[src/rtl/control_sequencer.sv]
// Fetch/decode/execute controller for ALUSystem: fetches two-byte instructions through the IR
// and sequences microsteps, each held STEP_CYCLES clocks with writes on the final cycle only.
module control_sequencer #(
  parameter int unsigned STEP_CYCLES = 3
) (
  input  logic        clk,
  input  logic        rst_n,
  input  logic [15:0] ir_out,
  input  logic [3:0]  alu_flags,
  output logic [2:0]  rf_o1sel,
  output logic [2:0]  rf_o2sel,
  output logic [1:0]  rf_funsel,
  output logic [3:0]  rf_rsel,
  output logic [3:0]  rf_tsel,
  output logic [3:0]  alu_funsel,
  output logic [1:0]  arf_outasel,
  output logic [1:0]  arf_outbsel,
  output logic [1:0]  arf_funsel,
  output logic [3:0]  arf_rsel,
  output logic        ir_lh,
  output logic        ir_enable,
  output logic [1:0]  ir_funsel,
  output logic        mem_wr,
  output logic        mem_cs,
  output logic [1:0]  mux_a_sel,
  output logic [1:0]  mux_b_sel,
  output logic        mux_c_sel,
  output logic        halted,
  output logic [2:0]  state
);

  localparam int unsigned CNT_W = 3;
  localparam logic [CNT_W-1:0] LAST_CNT = CNT_W'(STEP_CYCLES - 1);

  localparam logic [3:0] OP_LDI = 4'h0, OP_LDM = 4'h1, OP_STM = 4'h2, OP_ADD = 4'h3;
  localparam logic [3:0] OP_LSR = 4'hA, OP_INC = 4'hB, OP_DEC = 4'hC, OP_BRA = 4'hD;
  localparam logic [3:0] OP_BEQ = 4'hE, OP_HLT = 4'hF;

  typedef enum logic [2:0] {
    S_INIT    = 3'd0,
    S_FETCH_L = 3'd1,
    S_FETCH_H = 3'd2,
    S_DECODE  = 3'd3,
    S_EXEC1   = 3'd4,
    S_EXEC2   = 3'd5,
    S_HALT    = 3'd6
  } state_e;

  state_e           state_q, state_d;
  logic [CNT_W-1:0] cnt_q, cnt_d;
  logic             z_q, z_d;
  logic             step_last, last_d;

  logic [2:0] rf_o1sel_d, rf_o2sel_d;
  logic [1:0] rf_funsel_d, arf_outbsel_d, arf_funsel_d, ir_funsel_d, mux_a_sel_d, mux_b_sel_d;
  logic [3:0] rf_rsel_d, rf_tsel_d, alu_funsel_d, arf_rsel_d;
  logic       ir_lh_d, ir_enable_d, mem_wr_d, mem_cs_d, mux_c_sel_d, halted_d;

  logic [3:0] op;
  logic [1:0] rx, ry;
  logic [3:0] rsel_rx;
  logic       is_alu;
  logic       unused_inputs;

  assign op      = ir_out[15:12];
  assign rx      = ir_out[11:10];
  assign ry      = ir_out[9:8];
  assign rsel_rx = 4'b1000 >> rx;
  assign is_alu  = (op >= OP_ADD) && (op <= OP_LSR);
  assign unused_inputs = ^{alu_flags[3:1], ir_out[7:0]};
  assign state   = state_q;

  function automatic logic [3:0] alu_code(input logic [3:0] opc);
    case (opc)
      4'h3:    alu_code = 4'b0100;
      4'h4:    alu_code = 4'b0101;
      4'h5:    alu_code = 4'b0111;
      4'h6:    alu_code = 4'b1000;
      4'h7:    alu_code = 4'b1010;
      4'h8:    alu_code = 4'b0010;
      4'h9:    alu_code = 4'b1011;
      4'hA:    alu_code = 4'b1100;
      default: alu_code = 4'b0000;
    endcase
  endfunction

  // Next state, then the control word for the cycle being entered so outputs stay registered.
  always_comb begin
    state_d       = state_q;
    cnt_d         = cnt_q;
    z_d           = z_q;
    rf_o1sel_d    = 3'b000;
    rf_o2sel_d    = 3'b000;
    rf_funsel_d   = 2'b00;
    rf_rsel_d     = 4'b0000;
    rf_tsel_d     = 4'b0000;
    alu_funsel_d  = 4'b0000;
    arf_outbsel_d = 2'b00;
    arf_funsel_d  = 2'b00;
    arf_rsel_d    = 4'b0000;
    ir_lh_d       = 1'b0;
    ir_enable_d   = 1'b0;
    ir_funsel_d   = 2'b00;
    mem_wr_d      = 1'b0;
    mem_cs_d      = 1'b1;
    mux_a_sel_d   = 2'b00;
    mux_b_sel_d   = 2'b00;
    mux_c_sel_d   = 1'b0;
    halted_d      = 1'b0;

    step_last = (state_q == S_DECODE) || (cnt_q == LAST_CNT);
    if (step_last) begin
      cnt_d = '0;
      case (state_q)
        S_INIT:    state_d = S_FETCH_L;
        S_FETCH_L: state_d = S_FETCH_H;
        S_FETCH_H: state_d = S_DECODE;
        S_DECODE:  state_d = S_EXEC1;
        S_EXEC1: begin
          if (op == OP_LDM || op == OP_STM) state_d = S_EXEC2;
          else if (op == OP_HLT)            state_d = S_HALT;
          else                              state_d = S_FETCH_L;
        end
        S_EXEC2:   state_d = S_FETCH_L;
        default:   state_d = S_HALT;
      endcase
      if (state_q == S_EXEC1 && is_alu) z_d = alu_flags[0];
    end else begin
      cnt_d = cnt_q + CNT_W'(1);
    end

    last_d = (state_d == S_DECODE) || (cnt_d == LAST_CNT);
    case (state_d)
      S_INIT: begin
        if (last_d) begin
          rf_rsel_d  = 4'b1111;
          rf_tsel_d  = 4'b1111;
          arf_rsel_d = 4'b1111;
        end
      end
      S_FETCH_L, S_FETCH_H: begin
        arf_outbsel_d = 2'b11;
        mem_cs_d      = 1'b0;
        ir_funsel_d   = 2'b01;
        ir_lh_d       = (state_d == S_FETCH_H);
        arf_funsel_d  = 2'b10;
        if (last_d) begin
          ir_enable_d = 1'b1;
          arf_rsel_d  = 4'b1000;
        end
      end
      S_EXEC1: begin
        if (op == OP_LDI) begin
          mux_a_sel_d = 2'b10;
          rf_funsel_d = 2'b01;
          if (last_d) rf_rsel_d = rsel_rx;
        end else if (op == OP_LDM || op == OP_STM) begin
          mux_b_sel_d  = 2'b10;
          arf_funsel_d = 2'b01;
          if (last_d) arf_rsel_d = 4'b0100;
        end else if (is_alu) begin
          alu_funsel_d = alu_code(op);
          rf_o1sel_d   = {1'b1, rx};
          rf_o2sel_d   = {1'b1, ry};
          rf_funsel_d  = 2'b01;
          if (last_d) rf_rsel_d = rsel_rx;
        end else if (op == OP_INC || op == OP_DEC) begin
          rf_funsel_d = (op == OP_INC) ? 2'b11 : 2'b10;
          if (last_d) rf_rsel_d = rsel_rx;
        end else if (op == OP_BRA || (op == OP_BEQ && z_q)) begin
          mux_b_sel_d  = 2'b10;
          arf_funsel_d = 2'b01;
          if (last_d) arf_rsel_d = 4'b1000;
        end
      end
      S_EXEC2: begin
        mem_cs_d = 1'b0;
        if (op == OP_LDM) begin
          mux_a_sel_d = 2'b01;
          rf_funsel_d = 2'b01;
          if (last_d) rf_rsel_d = rsel_rx;
        end else begin
          rf_o1sel_d = {1'b1, rx};
          if (last_d) mem_wr_d = 1'b1;
        end
      end
      S_HALT:  halted_d = 1'b1;
      default: ;
    endcase
  end

  // Reset drops every output to the idle word at once, so no partial write survives.
  always_ff @(posedge clk or negedge rst_n) begin
    if (!rst_n) begin
      state_q     <= S_INIT;
      cnt_q       <= '0;
      z_q         <= 1'b0;
      rf_o1sel    <= 3'b000;
      rf_o2sel    <= 3'b000;
      rf_funsel   <= 2'b00;
      rf_rsel     <= 4'b0000;
      rf_tsel     <= 4'b0000;
      alu_funsel  <= 4'b0000;
      arf_outasel <= 2'b00;
      arf_outbsel <= 2'b00;
      arf_funsel  <= 2'b00;
      arf_rsel    <= 4'b0000;
      ir_lh       <= 1'b0;
      ir_enable   <= 1'b0;
      ir_funsel   <= 2'b00;
      mem_wr      <= 1'b0;
      mem_cs      <= 1'b1;
      mux_a_sel   <= 2'b00;
      mux_b_sel   <= 2'b00;
      mux_c_sel   <= 1'b0;
      halted      <= 1'b0;
    end else begin
      state_q     <= state_d;
      cnt_q       <= cnt_d;
      z_q         <= z_d;
      rf_o1sel    <= rf_o1sel_d;
      rf_o2sel    <= rf_o2sel_d;
      rf_funsel   <= rf_funsel_d;
      rf_rsel     <= rf_rsel_d;
      rf_tsel     <= rf_tsel_d;
      alu_funsel  <= alu_funsel_d;
      arf_outasel <= 2'b00;
      arf_outbsel <= arf_outbsel_d;
      arf_funsel  <= arf_funsel_d;
      arf_rsel    <= arf_rsel_d;
      ir_lh       <= ir_lh_d;
      ir_enable   <= ir_enable_d;
      ir_funsel   <= ir_funsel_d;
      mem_wr      <= mem_wr_d;
      mem_cs      <= mem_cs_d;
      mux_a_sel   <= mux_a_sel_d;
      mux_b_sel   <= mux_b_sel_d;
      mux_c_sel   <= mux_c_sel_d;
      halted      <= halted_d;
    end
  end

endmodule
[config.mk]
export PLATFORM = ihp-sg13g2
export DESIGN_NAME = control_sequencer
export DESIGN_NICKNAME = d
export VERILOG_FILES = /design/src/rtl/control_sequencer.sv
export SDC_FILE = /design/constraint.sdc
export NUM_CORES = 1
export LEC_CHECK = 0
export ABC_CLOCK_PERIOD_IN_PS = 900
export BUFFER_PORTS_ARGS = -buffer_cell sg13g2_buf_2
export CORE_ASPECT_RATIO = 1.4
export CORE_UTILIZATION = 45
export DETAILED_ROUTE_END_ITERATION = 10
export HOLD_SLACK_MARGIN = 0.15
export PLACE_DENSITY_LB_ADDON = 0.15
export SLEW_MARGIN = 25
export SYNTH_ARGS = -nofsm -noshare
export SYNTH_HDL_FRONTEND = slang
export SYNTH_SLANG_ARGS = --single-unit
[constraint.sdc]
create_clock -name clk -period 0.9 [get_ports clk]
set_input_delay 0.09 -clock clk [delete_from_list [all_inputs] [get_ports clk]]
set_output_delay 0.09 -clock clk [all_outputs]
set_load 0.01 [all_outputs]
==> results.cfg, run 1 <==
[synthesis]
synth_most_common_cell = dfrbpq_1
synth.yosys.seq_area_share_pct = 52.59
syn-cell-area_um2 = 3260
post_synth_main_area_contributors = dfrbpq_1, o21ai_1, a21oi_1
postSynthRegisterBits = 35
synth_largest_type_area_fraction_pct = 52.59
synth-main-ff-cell = dfrbpq_1
synth.largest_area_cell = dfrbpq_1
yosys.cell_types.count = 32
syn-mean-instance-area_um2 = 16.47
warning_count_from_the_yosys_run = 1
synth_commonest_cells = dfrbpq_1, nor2_1, o21ai_1
post_synth_inst_count = 198

[worst_setup_path]
worstSetupPathType = reg -> reg
reg2reg_slack_ns = -0.18
worst_setup_path_end_kind = flip-flop
worst_setup_path_start_kind = flip-flop
worst-endpoint-arrival_ns = 1.19
critPathMaxFanout = 4
crit_required_ns = 1.00

[power]
power.density_nw_per_um2 = 1330
ir_drop_v = 0.01280
leak_nw = 167.5

[timing]
max_fanout_violation_count = 0
tightestPinTransition_ns = 0.2017
grt_setup_unrepaired = true
final-setup-viol-count = 30
min_cycle_time_layout_ns = 1.083
max-slew-margin-rel_pct = 91.96
hold_viol_final = 0
final_max_slew_viol_count = 0
fmax_mhz = 923.8
period_share_pct = 120.3
timing.clock.skew_ns = 0.005261
setup_ws_ns = -0.1825

[floorplan]
die_ht_um = 135.7
floorplan.core_area_um2 = 7029
die_width_um = 106.9
initial_core_utilization_pct = 46.39
die-area_um2 = 14510
fp-row-count = 26
nWellTaps = 0
design.portCount = 67

[routing]
routed_wire_length_per_instance_um = 21.59
postRouteWirelength_um = 7622
drt-vias-per-instance = 5.207
first_pass_iters = 4
drt-initial-drc-count = 121
route.detailed.drc = 0
detail-route-antenna-nets = 0
vias = 1838

[placed_design]
place_area_um2 = 4249
post-dp-hpwl_um = 5615
place_congestion = 0.4860
placement.io_buffers = 50
placed_instance_count = 315
dp_worst_setup_slack_ns = -0.1637

[global_route]
antenna_violations_before_repair = 0
grt_start_max_net_pins = 9
total_congestion_overflow = 0
first_pass_grt_wire_length_um = 11860
vias_in_the_first_global_route = 1862
groute.usage.overall_pct = 7.640

[cts]
clk_latency_worst_skew_pair_ns = 0.22
cts.clk_slew.worst_paths_ns = 0.04
cts-root-to-sink-buffers = 2
cts_root_buffer = buf_4
clock_sink_count = 35
cts_inserted_buffers = 9
cts.htree.levels = 3
tritoncts_clock_tree = built

[final_layout]
post_route_cells_drive_above_1_share_pct = 36.83
final_util_pct = 69.10
area_growth_syn_to_layout_pct = 48.97
finish.instance_area_um2 = 4857
post_layout_nonfiller_instances = 353
number_of_inserted_diodes = 0
fin_nets = 370

[outcome]
failing_checks = negative setup slack
run_status = finished with violations

[worst_hold_path]
worst_hold_path_type = in -> reg

[run]
maxCapViolCount = 0
==> through the flow <==
step / power, mW / hold WS [ns] / setup TNS, ns
global route: 6.830 / 0.1834 / -5.682
finish: 6.459 / 0.1927 / -3.911
floorplan: 4.105 / 0.1765 / -0.9615
detailed placement: 5.177 / 0.2436 / -2.679
global placement: 5.147 / 0.2399 / -2.412
CTS: 6.300 / 0.1787 / -3.049
==> what timing repair did <==
action,CTS,global route
endpoints found under the hold margin,11,0
hold buffers,6,0
resized for setup,24,17
setup buffers,12,7
setup endpoints to repair,29,35
pin swaps,26,15
==> final timing paths <==
kind / depth (start not counted) / from / to
worst max-delay path: 6 / state[0] / rf_o1sel[1]
worst min-delay path: 5 / ir_out[13] / alu_funsel[3]
worst max register to register: 6 / state[0] / rf_o1sel[1]
worst min register to register: 1 / z_q / z_q
max in group asynchronous: 3 / rst_n / rf_funsel[1]
min in group asynchronous: 2 / rst_n / rf_o2sel[0]
==> routing by layer <==
layer | GRT usage (%) | up-vias | routed length, µm
Metal3 | 10.04 | 45 | 2715
Metal4 | 0.8624 | 0 | 369
Metal2 | 21.03 | 798 | 4537
Metal1 | - | 995 | -
Metal5 | 0 | - | 0
==> registers in the layout, summed over array words and instances, names as in the netlist, 2 cells and up <==
name / flops
rf_o2sel: 3
alu_funsel: 4
rf_funsel: 2
state: 3
mux_a_sel: 2
arf_rsel: 3
cnt_q: 3
rf_rsel: 4
rf_o1sel: 3
==> layout by cell type, fill, tap and decap left out, types with 3 or more instances in the layout <==
cell	Yosys	final
nand2_2	0	4
and2_1	7	7
nand3_1	3	3
a22oi_1	6	6
nor3_1	11	4
nor2_1	17	11
buf_8	3	5
buf_4	3	11
a21oi_1	14	6
dfrbpq_2	0	6
nor4_2	0	5
a21o_1	4	4
dlygate4sd3_1	0	6
tielo	1	5
o21ai_1	16	16
or2_1	3	3
nand2b_1	4	3
nor3_2	0	7
buf_2	0	66
a21oi_2	1	9
dfrbpq_1	35	29
nand2_1	12	8
buf_1	15	79
nor2_2	3	9
inv_1	11	14
nand4_1	5	5
==> power by group <==
group | internal, mW | switching, mW | total (mW)
Sequential | 2.76 | 0.179 | 2.94
Combinational | 1.36 | 1.40 | 2.75
Clock | 0.407 | 0.362 | 0.769
==> critical path, cell delays in order, from the launching register on <==
cell and delay [ns]:
dfrbpq_2 0.23, buf_8 0.09, or2_1 0.14, a21oi_2 0.08, o21ai_1 0.08, a221oi_1 0.21, and2_1 0.13
==> kinds of logic (layout without fill, tap and decap cells) <==
family	Yosys count	in the layout	synth area share [%]
other	1	5	0.2226
DFF	35	35	52.59
AOI/OAI and AO/OA	43	43	13.24
and+or+nand+nor	79	79	21.93
muxes	2	2	1.113
buffers and inverters	34	185	9.127
xor gates and xnor gates	4	4	1.781
==> cell type report <==
| class | instances | area (µm²) |
|---|---|---|
| Fill cell | 356 | 2172 |
| Clock inverter | 5 | 27.22 |
| Multi-Input combinational cell | 128 | 1435 |
| Inverter | 13 | 85.28 |
| Clock buffer | 11 | 145.2 |
| Timing Repair Buffer | 156 | 1403 |
| Sequential cell | 35 | 1725 |
| Tie cell | 5 | 36.29 |
Power figures use the tool's default switching activity.
==> inputs of run 2 (changes only) <==
PLACE_DENSITY = 0.76   (was unset)
PLACE_DENSITY_LB_ADDON = unset   (was 0.15)
==> run 2 against run 1 <==
  * The flow still finishes with violations (negative setup slack)
  * Core utilization is 1.4 points lower
  * Sequential cell count unchanged
  * Clock power up 1%
==> results.cfg, run 2 (synthesized netlist as in run 1, its figures left out) <==
[cts]
cts.clk_slew.worst_paths_ns = 0.04
cts.htree.levels = 3
clk_latency_worst_skew_pair_ns = 0.22
tritoncts_clock_tree = built
cts_root_buffer = buf_4
cts-root-to-sink-buffers = 2
clock_sink_count = 35
cts_inserted_buffers = 9

[timing]
setup_ws_ns = -0.2022
max_fanout_violation_count = 0
hold_viol_final = 0
final-setup-viol-count = 30
fin_worst_hold_slack_ns = 0.1840
min_cycle_time_layout_ns = 1.102
max-slew-margin-rel_pct = 90.07
timing.clock.skew_ns = 0.006512
grt_setup_unrepaired = true
fmax_mhz = 907.3
tightestPinTransition_ns = 0.2489
period_share_pct = 122.5
final_max_slew_viol_count = 0

[worst_hold_path]
holdPathStages = 4
worst_hold_path_type = in -> reg

[global_route]
antenna_violations_before_repair = 0
total_congestion_overflow = 0
vias_in_the_first_global_route = 1762
groute.usage.overall_pct = 6.999
grt_start_max_net_pins = 9
first_pass_grt_wire_length_um = 10990

[outcome]
run_status = finished with violations
failing_checks = negative setup slack

[final_layout]
most-common-layout-cells = buf_1, buf_2, dfrbpq_1
biggestRegsByFlops = alu_funsel (4), rf_rsel (4)
final_util_pct = 67.68
area_growth_syn_to_layout_pct = 45.91
mostFrequentLayoutCell = buf_1
number_of_inserted_diodes = 0
num-fill-cells = 322
fin_nets = 361
post_route_cells_drive_above_1_share_pct = 34.88

[placed_design]
post-dp-hpwl_um = 5466
placement.io_buffers = 50
place_congestion = 0.4752

[run]
maxCapViolCount = 0

[worst_setup_path]
critPathMaxFanout = 3
worst_setup_path_end_kind = flip-flop
crit_required_ns = 1.00
reg2reg_slack_ns = -0.20
critPathMaxStageDelay_ns = 0.23
worstSetupPathType = reg -> reg
crit_chain = buf_1, nor2b_2, a21oi_2, or4_1, a221oi_1, and2_1
reg2regPathDepth = 6
slowest_stage = a221oi_1
worst-endpoint-arrival_ns = 1.20
worst_setup_path_start_kind = flip-flop

[routing]
vias = 1862
detail-route-antenna-nets = 0
routed_wire_length_per_instance_um = 21.25
postRouteWirelength_um = 7310
route.detailed.drc = 0
first_pass_iters = 4
drt-vias-per-instance = 5.413
drt-initial-drc-count = 135

[floorplan]
nWellTaps = 0
floorplan.core_area_um2 = 7029
design.portCount = 67
fp-row-count = 26
die-area_um2 = 14510
die_width_um = 106.9
die_ht_um = 135.7
initial_core_utilization_pct = 46.39

[power]
leak_nw = 179.9
power.density_nw_per_um2 = 1312
ir_drop_v = 0.01184
[run 2: cell count changes in the layout (fill, tap and decap cells not counted), moves of 2 or more]
cell     change
a21oi_2      -3
nor4_1       +2
buf_2        -4
a21oi_1      +3
buf_1        -6
buf_8        +2
nor4_2       -2
[run 2: per-stage QoR]
step                      setup TNS (ns)  cells  area [µm²]  power (mW)  setup WS [ns]
after floorplan                  -0.9615    202        3371       4.105       -0.09515
after global placement            -2.485    312        4193       5.002        -0.1802
after detailed placement          -3.180    312        4193       5.050        -0.1998
after CTS                         -2.953    341        4598       6.015        -0.1956
after global routing              -5.440    344        4757       6.627        -0.2774
final                             -3.415    344        4757       6.241        -0.2022
[run 2: critical path, delay by kind of cell (launching register included)]
family | cells | cell delay [ns]
simple gates | 3 | 0.41
buf+inv | 1 | 0.07
compound gates | 2 | 0.31
flops | 1 | 0.19
[run 2: worst paths after layout]
| kind | from | end |
|---|---|---|
| max reg2reg | cnt_q[0] | rf_o1sel[1] |
| max in group asynchronous | rst_n | z_q |
| min | ir_out[15] | rf_funsel[1] |
| min in group asynchronous | rst_n | ir_lh |
| max | cnt_q[0] | rf_o1sel[1] |
| min reg2reg | z_q | z_q |
[run 2: where the power goes]
part	switching (mW)	internal, mW	total [mW]
clock	0.369	0.408	0.777
combinational	1.31	1.24	2.55
sequential	0.161	2.76	2.92
[run 2: repair_timing]
| item | CTS | global route |
|---|---|---|
| hold endpoints to repair | 15 | 0 |
| endpoints found under the setup margin | 29 | 35 |
| gates resized for setup | 17 | 21 |
| setup buffers | 10 | 7 |
| hold buffers | 6 | 0 |
| pin swaps | 9 | 23 |
[run 2: area by class of cell]
class	count	area (µm²)	share of cell area, %
clock buffers	11	145.2	3.051
clock inverters	5	27.22	0.5721
inverters	13	81.65	1.716
multi-input cells	128	1386	29.14
flip-flops and latches	35	1725	36.27
tie cells	5	36.29	0.7628
repair buffers	147	1355	28.49
[run 2: per-layer routing]
layer / wire, µm / up-vias / track usage, %
Metal3: 2647 / 60 / 8.829
Metal4: 378 / 2 / 0.2322
Metal5: 19 / - / 0
Metal2: 4265 / 815 / 20.30
Metal1: - / 985 / -
==> inputs of run 3 (changes only) <==
CORE_UTILIZATION = 46   (was 45)
PLACE_DENSITY = 0.78   (was 0.76)
==> run 3 against run 2 <==
  * The run still ends with negative setup slack unresolved
  * Sequential share of layout area up 0.75 points
  * Hold slack better by 0.026 ns
  * Wire length down 0.23%
  * Clock skew down 0.0027 ns
  * Register-to-register slack better by 0.04 ns
  * Combinational power down 3%
  * Clock power down 0.9%
  * Core utilization up 2.1 points
  * Largest cell class unchanged
  * Highest routed layer unchanged
==> results.cfg, run 3 (synthesized netlist as in run 1, its figures left out) <==
[cts]
tritoncts_clock_tree = built
clock_sink_count = 35
cts.clk_slew.worst_paths_ns = 0.04
clk_latency_worst_skew_pair_ns = 0.22
cts_root_buffer = buf_4
cts-root-to-sink-buffers = 2
cts.htree.levels = 3
cts_inserted_buffers = 9

[timing]
max_fanout_violation_count = 0
min_cycle_time_layout_ns = 1.066
fmax_mhz = 938.1
period_share_pct = 118.4
final_max_slew_viol_count = 0
max-slew-margin-rel_pct = 90.39
tightestPinTransition_ns = 0.2410
hold_viol_final = 0
grt_setup_unrepaired = true
timing.clock.skew_ns = 0.003820
final-setup-viol-count = 31
fin_worst_hold_slack_ns = 0.2100
setup_ws_ns = -0.1660

[global_route]
antenna_violations_before_repair = 0
grt.metal4_usage_pct = 0.7083
total_congestion_overflow = 0
groute.layer.metal2.usage_pct = 20.00
vias_in_the_first_global_route = 1738
grt_start_max_net_pins = 9
first_pass_grt_wire_length_um = 10920
groute.usage.overall_pct = 7.177
gr-max-usage-layer = Metal2
globalRoutemetal3Util_pct = 9.330

[floorplan]
fp-row-count = 25
floorplan.core_area_um2 = 6668
nWellTaps = 0
design.portCount = 67
initial_core_utilization_pct = 48.90
die_width_um = 106.2
die-area_um2 = 14290
die_ht_um = 134.6

[final_layout]
mostFrequentLayoutCell = buf_1
final_util_pct = 69.82
most-common-layout-cells = buf_1, buf_2, dfrbpq_1
area_growth_syn_to_layout_pct = 42.79
fin_nets = 355
biggestRegsByFlops = alu_funsel (4), rf_rsel (4)
number_of_inserted_diodes = 0
post_layout_nonfiller_instances = 338
num-fill-cells = 319
post_route_cells_drive_above_1_share_pct = 34.62

[worst_setup_path]
rr_startpoint = cnt_q[0]
crit_required_ns = 0.99
worst_setup_path_start_kind = flip-flop
worstSetupPathType = reg -> reg
worst_setup_path_end_kind = flip-flop
regToRegEndpoint = rf_rsel[1]
slowest_stage = dfrbpq_2
critPathMaxStageDelay_ns = 0.19
worst-endpoint-arrival_ns = 1.16
reg2regPathDepth = 7
reg2reg_slack_ns = -0.17
crit_chain = nand2b_2, nor2_2, buf_2, and3_2, o21ai_1, buf_2, o21ai_1
critPathMaxFanout = 6

[worst_hold_path]
worst_case_hold_path_end_point = alu_funsel[3]
worst_hold_path_type = in -> reg
holdPathStages = 5
worstHoldStart = ir_out[13]

[routing]
drt-initial-drc-count = 108
postRouteWirelength_um = 7293
routed_wire_length_per_instance_um = 21.58
route.detailed.drc = 0
first_pass_iters = 6
vias = 1805
detail-route-antenna-nets = 0
drt-vias-per-instance = 5.340

[placed_design]
placement.io_buffers = 50
placed_instance_count = 305
place_congestion = 0.4655
post-dp-hpwl_um = 5478

[power]
leak_nw = 157.5
power.density_nw_per_um2 = 1324
ir_drop_v = 0.01548
post_layout_total_power_mw = 6.164

[outcome]
failing_checks = negative setup slack
run_status = finished with violations

[run]
maxCapViolCount = 0
## run 3: changes by cell type in the layout (fill, tap and decap cells not counted)
cell / before / now
buf_1: 73 / 68
buf_2: 62 / 63
buf_4: 10 / 12
buf_8: 7 / 3
dfrbpq_1: 29 / 30
dfrbpq_2: 6 / 5
nor3_1: 5 / 6
nor3_2: 6 / 5
## run 3: worst max-delay path by stage
| stage | startpoint | end | slack, ns | depth (start not counted) |
|---|---|---|---|---|
| after floorplan | cnt_q[0] | mem_cs | -0.1 | 5 |
| after global placement | cnt_q[1] | rf_o1sel[1] | -0.15 | 5 |
| after detailed placement | cnt_q[0] | mem_cs | -0.16 | 6 |
| after CTS | cnt_q[0] | rf_o1sel[1] | -0.17 | 5 |
| after global routing | cnt_q[1] | rf_o1sel[1] | -0.22 | 6 |
| final | cnt_q[0] | rf_rsel[1] | -0.17 | 7 |
## run 3: layout make-up
type | count | area (µm²) | share of cell area, %
Clock buffer | 11 | 145.2 | 3.118
Clock inverter | 5 | 27.22 | 0.5846
Inverter | 13 | 81.65 | 1.754
Multi-Input combinational cell | 128 | 1379 | 29.62
Sequential cell | 35 | 1724 | 37.02
Tie cell | 5 | 36.29 | 0.7794
Timing Repair Buffer | 141 | 1263 | 27.12
## run 3: power by group
| part | internal (mW) | switching [mW] |
|---|---|---|
| Sequential | 2.75 | 0.163 |
| Combinational | 1.19 | 1.29 |
| Clock | 0.407 | 0.362 |
| Total | 4.35 | 1.82 |
## run 3: worst max-delay path: cells and delay by family, from the launching register on
kind            cells  cell delay, ns
compound gates      2            0.11
buf+inv             2            0.23
flops               1            0.19
simple gates        3            0.41
## run 3: routing by layer
| metal | wire (µm) | up-vias |
|---|---|---|
| Metal3 | 2623 | 77 |
| Metal5 | 5 | - |
| Metal4 | 437 | 2 |
| Metal1 | - | 970 |
| Metal2 | 4227 | 756 |
## run 3: stage by stage
| stage | area [µm²] | setup slack [ns] | setup TNS (ns) |
|---|---|---|---|
| final | 4656 | -0.1660 | -3.151 |
| after CTS | 4552 | -0.1702 | -2.817 |
| after detailed placement | 4135 | -0.1564 | -2.537 |
| after global placement | 4135 | -0.1474 | -2.070 |
| after floorplan | 3371 | -0.09515 | -0.9615 |
| after global routing | 4656 | -0.2246 | -4.883 |
## run 3: repair_timing
item,4_1_cts,5_1_grt
endpoints found under the setup margin,31,34
cloned,0,0
setup buffers,8,6
pin swaps,19,11
resized for setup,23,15
endpoints found under the hold margin,10,0
hold buffers,6,0
